[src/rtl/nwr_arbiter_if.sv]
// Bundle of requester, initiator-status and initiator-payload signals around nwr_arbiter.
// master: the arbiter side; slave: requesters plus NWRITE initiator.
interface nwr_arbiter_if;
    logic        req0_i;
    logic [33:0] req0_addr_i;
    logic [11:0] req0_tsize_i;
    logic [63:0] req0_tdata_i;
    logic [7:0]  req0_tkeep_i;
    logic        req0_tvalid_i;
    logic        req0_tlast_i;
    logic        req0_tready_o;
    logic        req0_done_o;
    logic        req0_err_o;

    logic        req1_i;
    logic [33:0] req1_addr_i;
    logic [11:0] req1_tsize_i;
    logic [63:0] req1_tdata_i;
    logic [7:0]  req1_tkeep_i;
    logic        req1_tvalid_i;
    logic        req1_tlast_i;
    logic        req1_tready_o;
    logic        req1_done_o;
    logic        req1_err_o;

    logic        nwr_ready_in;
    logic        nwr_busy_in;
    logic        nwr_done_in;
    logic        user_tready_in;
    logic [33:0] user_addr_o;
    logic [11:0] user_tsize_o;
    logic [63:0] user_tdata_o;
    logic [7:0]  user_tkeep_o;
    logic        user_tvalid_o;
    logic        user_tlast_o;

    modport master (
        input  req0_i, req0_addr_i, req0_tsize_i, req0_tdata_i, req0_tkeep_i,
               req0_tvalid_i, req0_tlast_i,
        input  req1_i, req1_addr_i, req1_tsize_i, req1_tdata_i, req1_tkeep_i,
               req1_tvalid_i, req1_tlast_i,
        input  nwr_ready_in, nwr_busy_in, nwr_done_in, user_tready_in,
        output req0_tready_o, req0_done_o, req0_err_o,
        output req1_tready_o, req1_done_o, req1_err_o,
        output user_addr_o, user_tsize_o, user_tdata_o, user_tkeep_o,
               user_tvalid_o, user_tlast_o
    );

    modport slave (
        output req0_i, req0_addr_i, req0_tsize_i, req0_tdata_i, req0_tkeep_i,
               req0_tvalid_i, req0_tlast_i,
        output req1_i, req1_addr_i, req1_tsize_i, req1_tdata_i, req1_tkeep_i,
               req1_tvalid_i, req1_tlast_i,
        output nwr_ready_in, nwr_busy_in, nwr_done_in, user_tready_in,
        input  req0_tready_o, req0_done_o, req0_err_o,
        input  req1_tready_o, req1_done_o, req1_err_o,
        input  user_addr_o, user_tsize_o, user_tdata_o, user_tkeep_o,
               user_tvalid_o, user_tlast_o
    );
endinterface

[src/rtl/nwr_arbiter.sv]
// Round-robin arbiter granting one of two NWRITE requesters to a single initiator.
// Define NWR_ARB_TIMEOUT_EN to abort WAIT_DONE after TIMEOUT_CYC cycles with an err pulse.
module nwr_arbiter #(
    parameter int unsigned TIMEOUT_CYC = 1023
) (
    input  logic          log_clk,
    input  logic          log_rst,
    nwr_arbiter_if.master bus
);
    typedef enum logic [1:0] {
        IDLE      = 2'd0,
        GRANT     = 2'd1,
        XFER      = 2'd2,
        WAIT_DONE = 2'd3
    } state_e;

    state_e      state_q, state_d;
    logic        last_q, last_d;
    logic        gnt_q, gnt_d;
    logic [33:0] user_addr_q, user_addr_d;
    logic [11:0] user_tsize_q, user_tsize_d;
    logic [1:0]  done_q, done_d;
    logic [8:0]  beat_cnt_q, beat_cnt_d;

    logic in_xfer;
    logic sel_tvalid;
    logic sel_tlast;
    logic beat_acc;
    logic win;

    assign in_xfer    = (state_q == XFER);
    assign sel_tvalid = gnt_q ? bus.req1_tvalid_i : bus.req0_tvalid_i;
    assign sel_tlast  = gnt_q ? bus.req1_tlast_i  : bus.req0_tlast_i;
    assign beat_acc   = in_xfer & sel_tvalid & bus.user_tready_in;
    // On a tie the requester not granted last wins; a lone request wins outright.
    assign win = (bus.req0_i & bus.req1_i) ? ~last_q : bus.req1_i;

    assign bus.user_tdata_o  = gnt_q ? bus.req1_tdata_i : bus.req0_tdata_i;
    assign bus.user_tkeep_o  = gnt_q ? bus.req1_tkeep_i : bus.req0_tkeep_i;
    assign bus.user_tvalid_o = in_xfer & sel_tvalid;
    assign bus.user_tlast_o  = in_xfer & sel_tlast;
    assign bus.req0_tready_o = in_xfer & ~gnt_q & bus.user_tready_in;
    assign bus.req1_tready_o = in_xfer &  gnt_q & bus.user_tready_in;
    assign bus.user_addr_o   = user_addr_q;
    assign bus.user_tsize_o  = user_tsize_q;
    assign bus.req0_done_o   = done_q[0];
    assign bus.req1_done_o   = done_q[1];

`ifdef NWR_ARB_TIMEOUT_EN
    logic [15:0] tmo_cnt_q, tmo_cnt_d;
    logic [1:0]  err_q, err_d;
    logic        tmo_hit;

    // Fires on the TIMEOUT_CYC-th WAIT_DONE cycle.
    assign tmo_hit        = ({1'b0, tmo_cnt_q} + 17'd1) == 17'(TIMEOUT_CYC);
    assign bus.req0_err_o = err_q[0];
    assign bus.req1_err_o = err_q[1];
`else
    logic unused_timeout;

    assign unused_timeout = ^TIMEOUT_CYC;
    assign bus.req0_err_o = 1'b0;
    assign bus.req1_err_o = 1'b0;
`endif

    always_comb begin
        state_d      = state_q;
        last_d       = last_q;
        gnt_d        = gnt_q;
        user_addr_d  = user_addr_q;
        user_tsize_d = user_tsize_q;
        done_d       = '0;
        beat_cnt_d   = beat_cnt_q;
`ifdef NWR_ARB_TIMEOUT_EN
        err_d        = '0;
        tmo_cnt_d    = tmo_cnt_q;
`endif
        case (state_q)
            IDLE: begin
                if ((bus.req0_i | bus.req1_i) & bus.nwr_ready_in & ~bus.nwr_busy_in) begin
                    state_d = GRANT;
                    gnt_d   = win;
                    last_d  = win;
                end
            end
            GRANT: begin
                user_addr_d  = gnt_q ? bus.req1_addr_i  : bus.req0_addr_i;
                user_tsize_d = gnt_q ? bus.req1_tsize_i : bus.req0_tsize_i;
                beat_cnt_d   = '0;
                state_d      = XFER;
            end
            XFER: begin
                if (beat_acc && (beat_cnt_q != '1)) begin
                    beat_cnt_d = beat_cnt_q + 9'd1;
                end
                if (beat_acc & sel_tlast) begin
                    state_d = WAIT_DONE;
`ifdef NWR_ARB_TIMEOUT_EN
                    tmo_cnt_d = '0;
`endif
                end
            end
            WAIT_DONE: begin
                // Completion takes priority over a coincident timeout.
                if (bus.nwr_done_in) begin
                    state_d       = IDLE;
                    done_d[gnt_q] = 1'b1;
                end
`ifdef NWR_ARB_TIMEOUT_EN
                else if (tmo_hit) begin
                    state_d      = IDLE;
                    err_d[gnt_q] = 1'b1;
                end
                tmo_cnt_d = tmo_cnt_q + 16'd1;
`endif
            end
            default: state_d = IDLE;
        endcase
    end

    always_ff @(posedge log_clk or posedge log_rst) begin
        if (log_rst) begin
            state_q      <= IDLE;
            last_q       <= 1'b1;
            gnt_q        <= 1'b0;
            user_addr_q  <= '0;
            user_tsize_q <= '0;
            done_q       <= '0;
            beat_cnt_q   <= '0;
`ifdef NWR_ARB_TIMEOUT_EN
            err_q        <= '0;
            tmo_cnt_q    <= '0;
`endif
        end else begin
            state_q      <= state_d;
            last_q       <= last_d;
            gnt_q        <= gnt_d;
            user_addr_q  <= user_addr_d;
            user_tsize_q <= user_tsize_d;
            done_q       <= done_d;
            beat_cnt_q   <= beat_cnt_d;
`ifdef NWR_ARB_TIMEOUT_EN
            err_q        <= err_d;
            tmo_cnt_q    <= tmo_cnt_d;
`endif
        end
    end
endmodule

[src/flat_wrapper.sv]
// flat-port wrapper written by rule: the top's interface ports become plain ports
module nwr_arbiter_flat 
#(
    parameter int unsigned TIMEOUT_CYC = 1023
)
  (log_clk, log_rst, bus_req0_i, bus_req0_addr_i, bus_req0_tsize_i, bus_req0_tdata_i, bus_req0_tkeep_i, bus_req0_tvalid_i, bus_req0_tlast_i, bus_req1_i, bus_req1_addr_i, bus_req1_tsize_i, bus_req1_tdata_i, bus_req1_tkeep_i, bus_req1_tvalid_i, bus_req1_tlast_i, bus_nwr_ready_in, bus_nwr_busy_in, bus_nwr_done_in, bus_user_tready_in, bus_req0_tready_o, bus_req0_done_o, bus_req0_err_o, bus_req1_tready_o, bus_req1_done_o, bus_req1_err_o, bus_user_addr_o, bus_user_tsize_o, bus_user_tdata_o, bus_user_tkeep_o, bus_user_tvalid_o, bus_user_tlast_o);
  nwr_arbiter_if bus_i ();
  input  logic log_clk;
  input  logic log_rst;
  input wire logic [$bits(bus_i.req0_i)-1:0] bus_req0_i;
  input wire logic [$bits(bus_i.req0_addr_i)-1:0] bus_req0_addr_i;
  input wire logic [$bits(bus_i.req0_tsize_i)-1:0] bus_req0_tsize_i;
  input wire logic [$bits(bus_i.req0_tdata_i)-1:0] bus_req0_tdata_i;
  input wire logic [$bits(bus_i.req0_tkeep_i)-1:0] bus_req0_tkeep_i;
  input wire logic [$bits(bus_i.req0_tvalid_i)-1:0] bus_req0_tvalid_i;
  input wire logic [$bits(bus_i.req0_tlast_i)-1:0] bus_req0_tlast_i;
  input wire logic [$bits(bus_i.req1_i)-1:0] bus_req1_i;
  input wire logic [$bits(bus_i.req1_addr_i)-1:0] bus_req1_addr_i;
  input wire logic [$bits(bus_i.req1_tsize_i)-1:0] bus_req1_tsize_i;
  input wire logic [$bits(bus_i.req1_tdata_i)-1:0] bus_req1_tdata_i;
  input wire logic [$bits(bus_i.req1_tkeep_i)-1:0] bus_req1_tkeep_i;
  input wire logic [$bits(bus_i.req1_tvalid_i)-1:0] bus_req1_tvalid_i;
  input wire logic [$bits(bus_i.req1_tlast_i)-1:0] bus_req1_tlast_i;
  input wire logic [$bits(bus_i.nwr_ready_in)-1:0] bus_nwr_ready_in;
  input wire logic [$bits(bus_i.nwr_busy_in)-1:0] bus_nwr_busy_in;
  input wire logic [$bits(bus_i.nwr_done_in)-1:0] bus_nwr_done_in;
  input wire logic [$bits(bus_i.user_tready_in)-1:0] bus_user_tready_in;
  output wire logic [$bits(bus_i.req0_tready_o)-1:0] bus_req0_tready_o;
  output wire logic [$bits(bus_i.req0_done_o)-1:0] bus_req0_done_o;
  output wire logic [$bits(bus_i.req0_err_o)-1:0] bus_req0_err_o;
  output wire logic [$bits(bus_i.req1_tready_o)-1:0] bus_req1_tready_o;
  output wire logic [$bits(bus_i.req1_done_o)-1:0] bus_req1_done_o;
  output wire logic [$bits(bus_i.req1_err_o)-1:0] bus_req1_err_o;
  output wire logic [$bits(bus_i.user_addr_o)-1:0] bus_user_addr_o;
  output wire logic [$bits(bus_i.user_tsize_o)-1:0] bus_user_tsize_o;
  output wire logic [$bits(bus_i.user_tdata_o)-1:0] bus_user_tdata_o;
  output wire logic [$bits(bus_i.user_tkeep_o)-1:0] bus_user_tkeep_o;
  output wire logic [$bits(bus_i.user_tvalid_o)-1:0] bus_user_tvalid_o;
  output wire logic [$bits(bus_i.user_tlast_o)-1:0] bus_user_tlast_o;
  assign bus_i.req0_i = bus_req0_i;
  assign bus_i.req0_addr_i = bus_req0_addr_i;
  assign bus_i.req0_tsize_i = bus_req0_tsize_i;
  assign bus_i.req0_tdata_i = bus_req0_tdata_i;
  assign bus_i.req0_tkeep_i = bus_req0_tkeep_i;
  assign bus_i.req0_tvalid_i = bus_req0_tvalid_i;
  assign bus_i.req0_tlast_i = bus_req0_tlast_i;
  assign bus_i.req1_i = bus_req1_i;
  assign bus_i.req1_addr_i = bus_req1_addr_i;
  assign bus_i.req1_tsize_i = bus_req1_tsize_i;
  assign bus_i.req1_tdata_i = bus_req1_tdata_i;
  assign bus_i.req1_tkeep_i = bus_req1_tkeep_i;
  assign bus_i.req1_tvalid_i = bus_req1_tvalid_i;
  assign bus_i.req1_tlast_i = bus_req1_tlast_i;
  assign bus_i.nwr_ready_in = bus_nwr_ready_in;
  assign bus_i.nwr_busy_in = bus_nwr_busy_in;
  assign bus_i.nwr_done_in = bus_nwr_done_in;
  assign bus_i.user_tready_in = bus_user_tready_in;
  assign bus_req0_tready_o = bus_i.req0_tready_o;
  assign bus_req0_done_o = bus_i.req0_done_o;
  assign bus_req0_err_o = bus_i.req0_err_o;
  assign bus_req1_tready_o = bus_i.req1_tready_o;
  assign bus_req1_done_o = bus_i.req1_done_o;
  assign bus_req1_err_o = bus_i.req1_err_o;
  assign bus_user_addr_o = bus_i.user_addr_o;
  assign bus_user_tsize_o = bus_i.user_tsize_o;
  assign bus_user_tdata_o = bus_i.user_tdata_o;
  assign bus_user_tkeep_o = bus_i.user_tkeep_o;
  assign bus_user_tvalid_o = bus_i.user_tvalid_o;
  assign bus_user_tlast_o = bus_i.user_tlast_o;
  nwr_arbiter #(.TIMEOUT_CYC(TIMEOUT_CYC)) u_core (.log_clk(log_clk), .log_rst(log_rst), .bus(bus_i));
endmodule
[config.mk]
export PLATFORM = ihp-sg13g2
export DESIGN_NAME = nwr_arbiter_flat
export DESIGN_NICKNAME = d
export VERILOG_FILES = /design/src/rtl/nwr_arbiter_if.sv /design/src/rtl/nwr_arbiter.sv /design/src/flat_wrapper.sv
export SDC_FILE = /design/constraint.sdc
export NUM_CORES = 1
export LEC_CHECK = 0
export BUFFER_PORTS_ARGS = -buffer_cell sg13g2_buf_2
export CAP_MARGIN = 20
export CORE_ASPECT_RATIO = 0.6
export CORE_UTILIZATION = 39
export DETAILED_ROUTE_END_ITERATION = 16
export PLACE_DENSITY = 0.82
export REMOVE_ABC_BUFFERS = 1
export SKIP_CTS_REPAIR_TIMING = 1
export SLEW_MARGIN = 20
export SYNTH_ARGS = -nofsm -noshare
export SYNTH_HDL_FRONTEND = slang
export SYNTH_SLANG_ARGS = --single-unit
[constraint.sdc]
create_clock -name log_clk -period 1.7 [get_ports log_clk]
set_clock_uncertainty 0.1 [all_clocks]
set_input_delay 0.255 -clock log_clk [delete_from_list [all_inputs] [get_ports log_clk]]
set_output_delay 0.255 -clock log_clk [all_outputs]
set_load 0.005 [all_outputs]
== Word-level counts from Yosys, hierarchy flattened ==
Cells that the tools add are included.
Operators by class
  bitwise operators: 15
  mux-type cells: 15
  reduce and logical (&&, ||, !) cells: 4
  $lt $le $gt $ge: 2
  equality and inequality tests: 6
Operators with widths (number)
  two-way mux 64 bit: 1
  two-way mux 34 bit: 1
  two-way mux 12 bit: 1
  bitwise AND 1 bit: 11
  two-way mux 2 bit: 5
  two-way mux 8 bit: 1
  one-hot mux 2 bit (4 select lines): 1
  == test 2 bit (second input constant): 2
  two-way mux 1 bit: 4
  != test 2 bit (second input constant): 2
  inverter 1 bit: 3
  AND reduction 3 bit: 1
  == test 2 x 1 -> 1 bit (second input constant): 1
  logical NOT 2 bit: 1
  less-than comparator 1 x 2 -> 1 bit (second input constant): 1
  != test 2 x 1 -> 1 bit (second input constant): 1
  AND reduction 2 bit: 1
  demux 1 bit (select 1 bit): 1
  >= comparator 1 bit (second input constant): 1
  logical AND 1 bit: 1
  OR 1 bit: 1
Storage, ports and cells
  logic and storage cells: 48
  input port bits: 248
  output and inout port bits: 126
  flip-flop bits (word level): 52

== Logic depth before layout (Yosys ltp) ==
Gate-level depths: netlist of run 1.
  depth after elaboration: 6
  gate-level depth with buffers: 6
  mapped depth without buffers: 3

== Worst setup path after synthesis of run 1 ==
OpenSTA, ideal clock, no wires.
  kind: register to output
  start: register u_core.gnt_q
  end: output bus_user_tdata_o[0]
  setup slack: 0.728 ns
  arrival: 0.617 ns
  path buffers: 3
  data required time: 1.345 ns
  cell stages (with the launch flop): 5
  cells stage by stage: dfrbpq_1 buf_8 buf_8 buf_4 mux2_1
Between the ends
  word-level cells in the longest chain between the ends: 1
RTL lines
  from (decl): line nwr_arbiter.sv:19  | logic gnt_q, gnt_d;
  from (signal assigned): line nwr_arbiter.sv:137  | gnt_q <= gnt_d;
  two-way mux 64 bit: line nwr_arbiter.sv:38  | assign bus.user_tdata_o = gnt_q ? bus.req1_tdata_i : bus.req0_tdata_i;
  to (decl): line flat_wrapper.sv:36  | output wire logic [$bits(bus_i.user_tdata_o)-1:0] bus_user_tdata_o;
No other way between the ends.

== Worst setup path in the final report of run 1 ==
  start: register u_core.gnt_q
  end: output bus_user_tdata_o[36]
Same word-level chain as after synthesis.

==> flow_metrics.tcl, run 1 <==
set metrics [dict create \
    cts_tree "done" \
    utilization 0.638 \
    grt_util_all_layers 0.118 \
    fmax_ghz 0.627 \
    slew_headroom 0.906 \
    clkTransAtPathRegs_ps 30 \
    synth_cells 367 \
    nNetsFinal 1022 \
    hold_violations 0 \
    core_area_mm2 0.0153 \
    area_delta_synth_final_pct 58.0 \
    placed_cell_area_mm2 0.00955 \
    clock_latency_ps 170 \
    setup_viol 0 \
    taps 0 \
    cp.arrival_ps 1240 \
    vias_per_cell 5.18 \
    finalCritPeriodShare 0.938 \
    fill_cells 809 \
    ant_nets 0 \
    critPathMaxFanout 8 \
    wl_metal4_um 437 \
    synth-seq-cells 52 \
    wl_per_cell_um 30.9 \
    worst_slack_ps 105 \
    port_buffers 371 \
    path_cells "buf_8 -> buf_2 -> buf_1 -> buf_1 -> mux2_1 -> buf_2" \
    ctsLongestPathBuffers 2 \
    first_pass_iters 4 \
    finalMaxSlewViolations 0 \
    drc 0 \
    power_mw 6.00 \
    min_period_ps 1600 \
    antenna_cells 0 \
    clkSinkCount 52 \
    cp_slowest_stage_delay_ps 270 \
    netlist_area_mm2 0.00619 \
    yosysSeqAreaShare 0.411 \
    peakVddDrop_mv 8.00 \
    grt_pass1_vias 4336 \
    slowest_stage "dfrbpq_1" \
    cts_buffers 9 \
    gr-total-overflow 0 \
    maxCapViolCount 0 \
    die_w_um 198 \
    first_iter_violations 158 \
    drive_gt1_frac 0.508 \
    die_area_mm2 0.0262 \
    gp_congestion 0.610 \
    final_cell_area_mm2 0.00979 \
    start_util 0.404 \
    wl_metal3_um 10800 \
    row_count 25 \
    rsz0062_at_grt "false" \
    antenna_found_initial 0 \
    wl_metal2_um 12800 \
    crit_required_ps 1340 \
    status "completed" \
    routed.top_layer "Metal4" \
    grt_max_degree 9 \
    grt_pass1_wl_um 34300 \
    cp-start-kind "register" \
    cts_max_level 3 \
    io_pins 374 \
    fanout_violations 0 \
    hpwl_um 21700 \
    yosys_warnings 1 \
    p_leak_nw 423 \
    drt_wl_total_um 24000 \
    synth_area_per_cell_um2 16.9 \
    cts-root-buf "buf_8" \
    endpoint_kind "output port" \
    path_class "register to output port" \
    holdWs_ps 184 \
    p_per_area_mw_per_mm2 613 \
    die-height_um 133 \
    dpl_worst_slack_ps 290 \
    hold_class "primary input to register" \
    vias 4019 \
    worst_slew_pin_slew_ps 236 \
    synth.distinct_cells 21 \
]
-- synth_stat cells --
cell type,n,share of area
nor2_1,51,0.060
buf_8,10,0.038
inv_1,2,0.0018
inv_2,1,0.0012
a21oi_1,92,0.13
and2_1,49,0.072
nor2b_2,1,0.0021
buf_1,2,0.0023
dfrbpq_1,52,0.41
mux2_1,76,0.22
nand2_1,2,0.0023
tielo,1,0.0012
nor2b_1,1,0.0015
nor4_2,1,0.0035
nand4_1,1,0.0018
nand3b_1,2,0.0041
nand2b_1,2,0.0029
buf_4,7,0.016
nand3_1,1,0.0015
buf_2,12,0.018
o21ai_1,1,0.0015
-- worst paths after layout --
| check | from | end | slack [ps] | cells after the start |
|---|---|---|---|---|
| setup reg to reg | u_core.gnt_q | u_core.bus.user_addr_o[10] | 430 | 6 |
| hold / removal | bus_nwr_done_in | u_core.done_q[0] | 180 | 3 |
| min in group asynchronous | log_rst | u_core.bus.user_tsize_o[10] | 300 | 2 |
| max in group asynchronous | log_rst | u_core.bus.user_addr_o[4] | 830 | 4 |
| hold reg to reg | u_core.bus.user_addr_o[14] | u_core.bus.user_addr_o[14] | 200 | 2 |
| setup / recovery | u_core.gnt_q | bus_user_tdata_o[36] | 100 | 6 |
-- cell families (layout without fill, tap and decap cells) --
| logic type | count (synthesis) | after routing | synth area share |
|---|---|---|---|
| and+or+nand+nor | 111 | 111 | 0.151 |
| other | 1 | 2 | 0.00117 |
| buffers and inverters | 34 | 442 | 0.0774 |
| DFF | 52 | 52 | 0.411 |
| AOI/OAI and AO/OA | 93 | 93 | 0.136 |
| muxes | 76 | 76 | 0.223 |
-- layer usage --
layer / up-vias / global-route usage
Metal1: 2117 / -
Metal2: 1825 / 0.287
Metal3: 77 / 0.192
Metal4: 0 / 0.00275
Metal5: - / 0
-- registers in the layout, summed over array words and instances, names as in the netlist --
signal / count
u_core.done_q: 2
u_core.bus.user_tsize_o: 12
u_core.bus.user_addr_o: 34
u_core.state_q: 2
u_core.last_q: 1
u_core.gnt_q: 1
-- layout make-up --
type / instances / area (um2) / area share
Inverter: 3 / 18.1 / 0.00185
Timing Repair Buffer: 426 / 3810 / 0.390
Sequential cell: 52 / 2550 / 0.260
Clock inverter: 4 / 21.8 / 0.00222
Multi-Input combinational cell: 280 / 3160 / 0.323
Tie cell: 2 / 14.5 / 0.00148
Clock buffer: 9 / 212 / 0.0217
-- power by group --
part           total (mW)  internal, mW  switching (mW)
sequential           2.50          2.31           0.194
combinational        2.81          1.54            1.27
clock               0.688         0.397           0.291
-- stage by stage --
stage	setup TNS, ps	std cells
after floorplan	-103410	337
after global placement	0	762
after detailed placement	0	763
after CTS	0	776
after global routing	0	776
final	0	776
-- layout by cell type (no fill, tap or decap) --
cell / instances
a21oi_1: 92
and2_1: 49
buf_1: 44
buf_2: 380
buf_8: 11
dfrbpq_1: 52
inv_1: 6
inv_2: 1
mux2_1: 76
nand2_1: 2
nand2b_1: 2
nand3_1: 1
nand3b_1: 2
nand4_1: 1
nor2_1: 51
nor2b_1: 1
nor2b_2: 1
nor4_2: 1
o21ai_1: 1
tielo: 2
-- worst max-delay path, delay by kind of cell, from the launching register on --
kind / cells / cell delay, ps
buffers and inverters: 5 / 640
DFF: 1 / 270
muxes: 1 / 160
Power figures use the tool's default switching activity.
==> run 2: changes to the inputs <==
--- a/config.mk
+++ b/config.mk
@@ -7,11 +7,10 @@
 export LEC_CHECK = 0
 export BUFFER_PORTS_ARGS = -buffer_cell sg13g2_buf_2
 export CAP_MARGIN = 20
-export CORE_ASPECT_RATIO = 0.6
+export CORE_ASPECT_RATIO = 0.8
 export CORE_UTILIZATION = 39
 export DETAILED_ROUTE_END_ITERATION = 16
 export PLACE_DENSITY = 0.82
-export REMOVE_ABC_BUFFERS = 1
 export SKIP_CTS_REPAIR_TIMING = 1
 export SLEW_MARGIN = 20
 export SYNTH_ARGS = -nofsm -noshare
==> run 2 against run 1 <==
Global-route usage grew 0.67 points. Clock-buffer cell count unchanged. Largest cell class unchanged. Clock power increased by 2%. Die area is 0.89% lower. Via count rose by 4.2%. Wire length grew 4.6%. First-iteration DRC count grew 12%. Worst hold slack worse by 1.1 ps. Core utilization up 0.065 points. Power is 0.97% higher. Combinational power increased by 1%.
==> flow_metrics.tcl, run 2 (synthesis gave the netlist of run 1 again) <==
set metrics [dict create \
    grt_pass1_vias 4516 \
    drt_wl_total_um 25100 \
    power_mw 6.06 \
    die-height_um 148 \
    worst_slew_pin_slew_ps 251 \
    path_cells "buf_8 -> buf_2 -> buf_2 -> mux2_1 -> buf_2" \
    clkTransAtPathRegs_ps 30 \
    cts_tree "done" \
    cp-start-kind "register" \
    register_area_mm2 0.00255 \
    endpoint_kind "output port" \
    reg2reg_from "u_core.gnt_q" \
    rsz0062_at_grt "false" \
    grt_max_degree 9 \
    final_cell_area_mm2 0.00982 \
    worst_slack_ps 233 \
    p_per_area_mw_per_mm2 617 \
    peakVddDrop_mv 5.62 \
    ant_nets 0 \
    setup_viol 0 \
    r2r-end "u_core.bus.user_addr_o[0]" \
    placed_cell_area_mm2 0.00958 \
    die_w_um 176 \
    placed_cells 765 \
    cp_slowest_stage_delay_ps 280 \
    fin_tns_setup_ps 0 \
    fill_cells 818 \
    grt_util_all_layers 0.124 \
    finalMaxSlewViolations 0 \
    first_iter_violations 177 \
    die_area_mm2 0.0260 \
    critPathMaxFanout 8 \
    nNetsFinal 1024 \
    gp_congestion 0.691 \
    wl_per_cell_um 32.3 \
    holdPathEnd "u_core.done_q[0]" \
    port_buffers 371 \
    first_pass_iters 4 \
    ctsLongestPathBuffers 2 \
    status "completed" \
    finalCritPeriodShare 0.863 \
    holdWs_ps 183 \
    drive_gt1_frac 0.508 \
    cpMostUsedCell "buf_2" \
    utilization 0.639 \
    largest_reg_flops 34 \
    fanout_violations 0 \
    min_period_ps 1470 \
    cp.arrival_ps 1110 \
    start_util 0.403 \
    antenna_cells 0 \
    slew_headroom 0.900 \
    hold_class "primary input to register" \
    vias_per_cell 5.38 \
    slowest_stage "dfrbpq_1" \
    clock_latency_ps 170 \
    fmax_ghz 0.682 \
    grt_pass1_wl_um 35400 \
    cts_buffers 9 \
    io_pins 374 \
    cts_max_level 3 \
    worstRegToRegCells 8 \
    multi_input_area_mm2 0.00316 \
    vias 4187 \
    drc 0 \
    hold_depth 3 \
    layout_common_cells "buf_2 (380), a21oi_1 (92), mux2_1 (76)" \
    area_delta_synth_final_pct 58.5 \
    rrSetupSlack_ps 350 \
    crit_required_ps 1340 \
    gr-total-overflow 0 \
    dpl_worst_slack_ps 356 \
    layout_commonest_cell "buf_2" \
    hold_violations 0 \
    p_leak_nw 419 \
    layout.cells.non_filler 778 \
    maxCapViolCount 0 \
    min-delay-start "bus_nwr_done_in" \
    cts-root-buf "buf_8" \
    taps 0 \
    antenna_found_initial 0 \
    hpwl_um 22400 \
    core_area_mm2 0.0154 \
    clkSinkCount 52 \
    row_count 29 \
    path_class "register to output port" \
]
==> run 2: worst max-delay path, delay by kind of cell, from the launching register on <==
kind	cells	cell delay (ps)
flops	1	280
buf+inv	4	460
mux	1	200
==> run 2: worst max-delay path by stage <==
stage,from,end,slack (ps)
6_report,u_core.gnt_q,bus_user_tdata_o[1],230
5_1_grt,u_core.gnt_q,bus_user_tdata_o[3],150
4_1_cts,u_core.gnt_q,bus_user_tdata_o[1],220
3_5_place_dp,u_core.gnt_q,u_core.bus.user_addr_o[0],360
3_3_place_gp,u_core.gnt_q,u_core.bus.user_addr_o[33],440
2_1_floorplan,log_rst,u_core.bus.user_addr_o[0],230
==> run 2: power breakdown <==
group / total (mW) / switching [mW] / internal [mW]
sequential: 2.50 / 0.195 / 2.31
clock: 0.704 / 0.307 / 0.397
combinational: 2.85 / 1.28 / 1.57
==> run 2: cell type report <==
class / count / area share
Multi-Input combinational cell: 280 / 0.322
Timing Repair Buffer: 428 / 0.392
Tie cell: 2 / 0.00148
Inverter: 3 / 0.00185
Clock buffer: 9 / 0.0216
Clock inverter: 4 / 0.00222
Sequential cell: 52 / 0.259
==> run 2: layer usage <==
| layer | part of all wire | vias to the layer above | GRT usage | wire length, um |
|---|---|---|---|---|
| Metal5 | 0.014 | - | 0.00694 | 360 |
| Metal1 | - | 2118 | - | - |
| Metal2 | 0.51 | 1973 | 0.296 | 12900 |
| Metal4 | 0.029 | 12 | 0.00653 | 730 |
| Metal3 | 0.44 | 84 | 0.199 | 11100 |
==> run 3: changes to the inputs <==
--- a/config.mk
+++ b/config.mk
@@ -8,6 +8,7 @@
 export BUFFER_PORTS_ARGS = -buffer_cell sg13g2_buf_2
 export CAP_MARGIN = 20
 export CORE_ASPECT_RATIO = 0.8
+export CORE_MARGIN = 20
 export CORE_UTILIZATION = 39
 export DETAILED_ROUTE_END_ITERATION = 16
 export PLACE_DENSITY = 0.82
==> run 3 against run 2 <==
Final cell count down 0.26%. Combinational power about the same. Setup slack better by 20 ps. Sequential power about the same. Die area up 6.3%. Critical path depth unchanged. Non-clock buffer count down 2. Power down 0.36%. Register-to-register slack better by 110 ps. Sequential cell count unchanged. Wire length up 4.9%. Largest power group unchanged. Highest routed layer unchanged.
==> flow_metrics.tcl, run 3 (synthesis gave the netlist of run 1 again) <==
set metrics [dict create \
    reg2reg_from "u_core.gnt_q" \
    utilization 0.634 \
    holdWs_ps 186 \
    area_delta_synth_final_pct 57.9 \
    clock_latency_ps 170 \
    layout_common_cells "buf_2 (380), a21oi_1 (92), mux2_1 (76)" \
    seqPwrFrac 0.412 \
    drc 0 \
    intPower_mw 4.22 \
    r2r-end "u_core.bus.user_addr_o[27]" \
    grt_pass1_vias 4485 \
    core_area_mm2 0.0154 \
    wl_metal3_um 11600 \
    first_pass_iters 4 \
    placed_cell_area_mm2 0.00954 \
    clkTransAtPathRegs_ps 30 \
    drive_gt1_frac 0.508 \
    grt_max_degree 9 \
    worst_slew_pin_slew_ps 255 \
    setup_viol 0 \
    gr-total-overflow 0 \
    endpoint_kind "output port" \
    final_cell_area_mm2 0.00978 \
    io_pins 374 \
    path_class "register to output port" \
    antenna_cells 0 \
    swShare 0.300 \
    min_period_ps 1450 \
    cts_tree "done" \
    vias_per_cell 5.42 \
    dpl_worst_slack_ps 442 \
    cts_max_level 3 \
    rrSetupSlack_ps 460 \
    row_count 29 \
    clkSinkCount 52 \
    port_buffers 371 \
    power_mw 6.03 \
    worstRegToRegCells 6 \
    die_w_um 181 \
    p_sw_mw 1.81 \
    cp-start-kind "register" \
    worst_slack_ps 253 \
    status "completed" \
    register_area_mm2 0.00255 \
    wl_metal4_um 627 \
    peakVddDrop_mv 7.03 \
    rsz0062_at_grt "false" \
    crit_required_ps 1340 \
    maxCapViolCount 0 \
    ant_nets 0 \
    ctsLongestPathBuffers 2 \
    gp_congestion 0.724 \
    layout_commonest_cell "buf_2" \
    min-delay-start "bus_nwr_done_in" \
    antenna_found_initial 0 \
    finalMaxSlewViolations 0 \
    die_area_mm2 0.0276 \
    critPathMaxFanout 8 \
    wl_per_cell_um 34.0 \
    fanout_violations 0 \
    slew_headroom 0.898 \
    finalCritPeriodShare 0.851 \
    p_per_area_mw_per_mm2 617 \
    cp.arrival_ps 1090 \
    p_leak_nw 433 \
    hold_class "primary input to register" \
    start_util 0.402 \
    cts_buffers 9 \
    layout.cells.non_filler 776 \
    holdPathEnd "u_core.done_q[0]" \
    die-height_um 153 \
    drt_wl_total_um 26400 \
    first_iter_violations 219 \
    fin_tns_setup_ps 0 \
    grt_util_all_layers 0.125 \
    nNetsFinal 1022 \
    taps 0 \
    wl_metal2_um 14000 \
    cts-root-buf "buf_8" \
    grt_pass1_wl_um 37100 \
    hpwl_um 23800 \
    multi_input_area_mm2 0.00316 \
    p_comb_frac 0.470 \
    clock_power_share 0.117 \
    placed_cells 763 \
    fill_cells 794 \
    largest_reg_flops 34 \
    fmax_ghz 0.691 \
    vias 4204 \
    hold_depth 3 \
    hold_violations 0 \
]
## run 3: layout make-up
type	instances	area share
Timing Repair Buffer	426	0.389
Multi-Input combinational cell	280	0.323
Sequential cell	52	0.261
Clock buffer	9	0.0217
Clock inverter	4	0.00223
Inverter	3	0.00186
Tie cell	2	0.00148
## run 3: power groups by stage
stage	logic [mW]	clock network (mW)	registers [mW]
floorplan	1.64	0	2.48
global placement	2.73	0	2.49
detailed placement	2.82	0	2.50
CTS	2.83	0.728	2.49
global route	3.07	0.767	2.53
finish	2.84	0.707	2.49
## run 3: worst max-delay path: stages (launching register included)
cell and delay (ps):
dfrbpq_1 210, buf_2 150, buf_1 180, mux2_1 210, and2_1 90, buf_2 80
## run 3: worst max-delay path by stage
stage,startpoint,end,slack [ps],depth (start not counted)
final,u_core.gnt_q,bus_user_tvalid_o,250,5
after global routing,u_core.gnt_q,bus_user_tvalid_o,180,5
after CTS,u_core.gnt_q,bus_user_tvalid_o,240,5
after detailed placement,u_core.gnt_q,bus_user_tvalid_o,440,5
after global placement,u_core.gnt_q,bus_user_tvalid_o,500,5
after floorplan,log_rst,u_core.bus.user_addr_o[0],230,1
## run 3: routing by layer
metal,share of wire,vias up,GRT usage
Metal3,0.44,125,0.198
Metal4,0.024,4,0.00294
Metal2,0.53,1956,0.308
Metal1,-,2119,-
Metal5,0.0052,-,0.00252
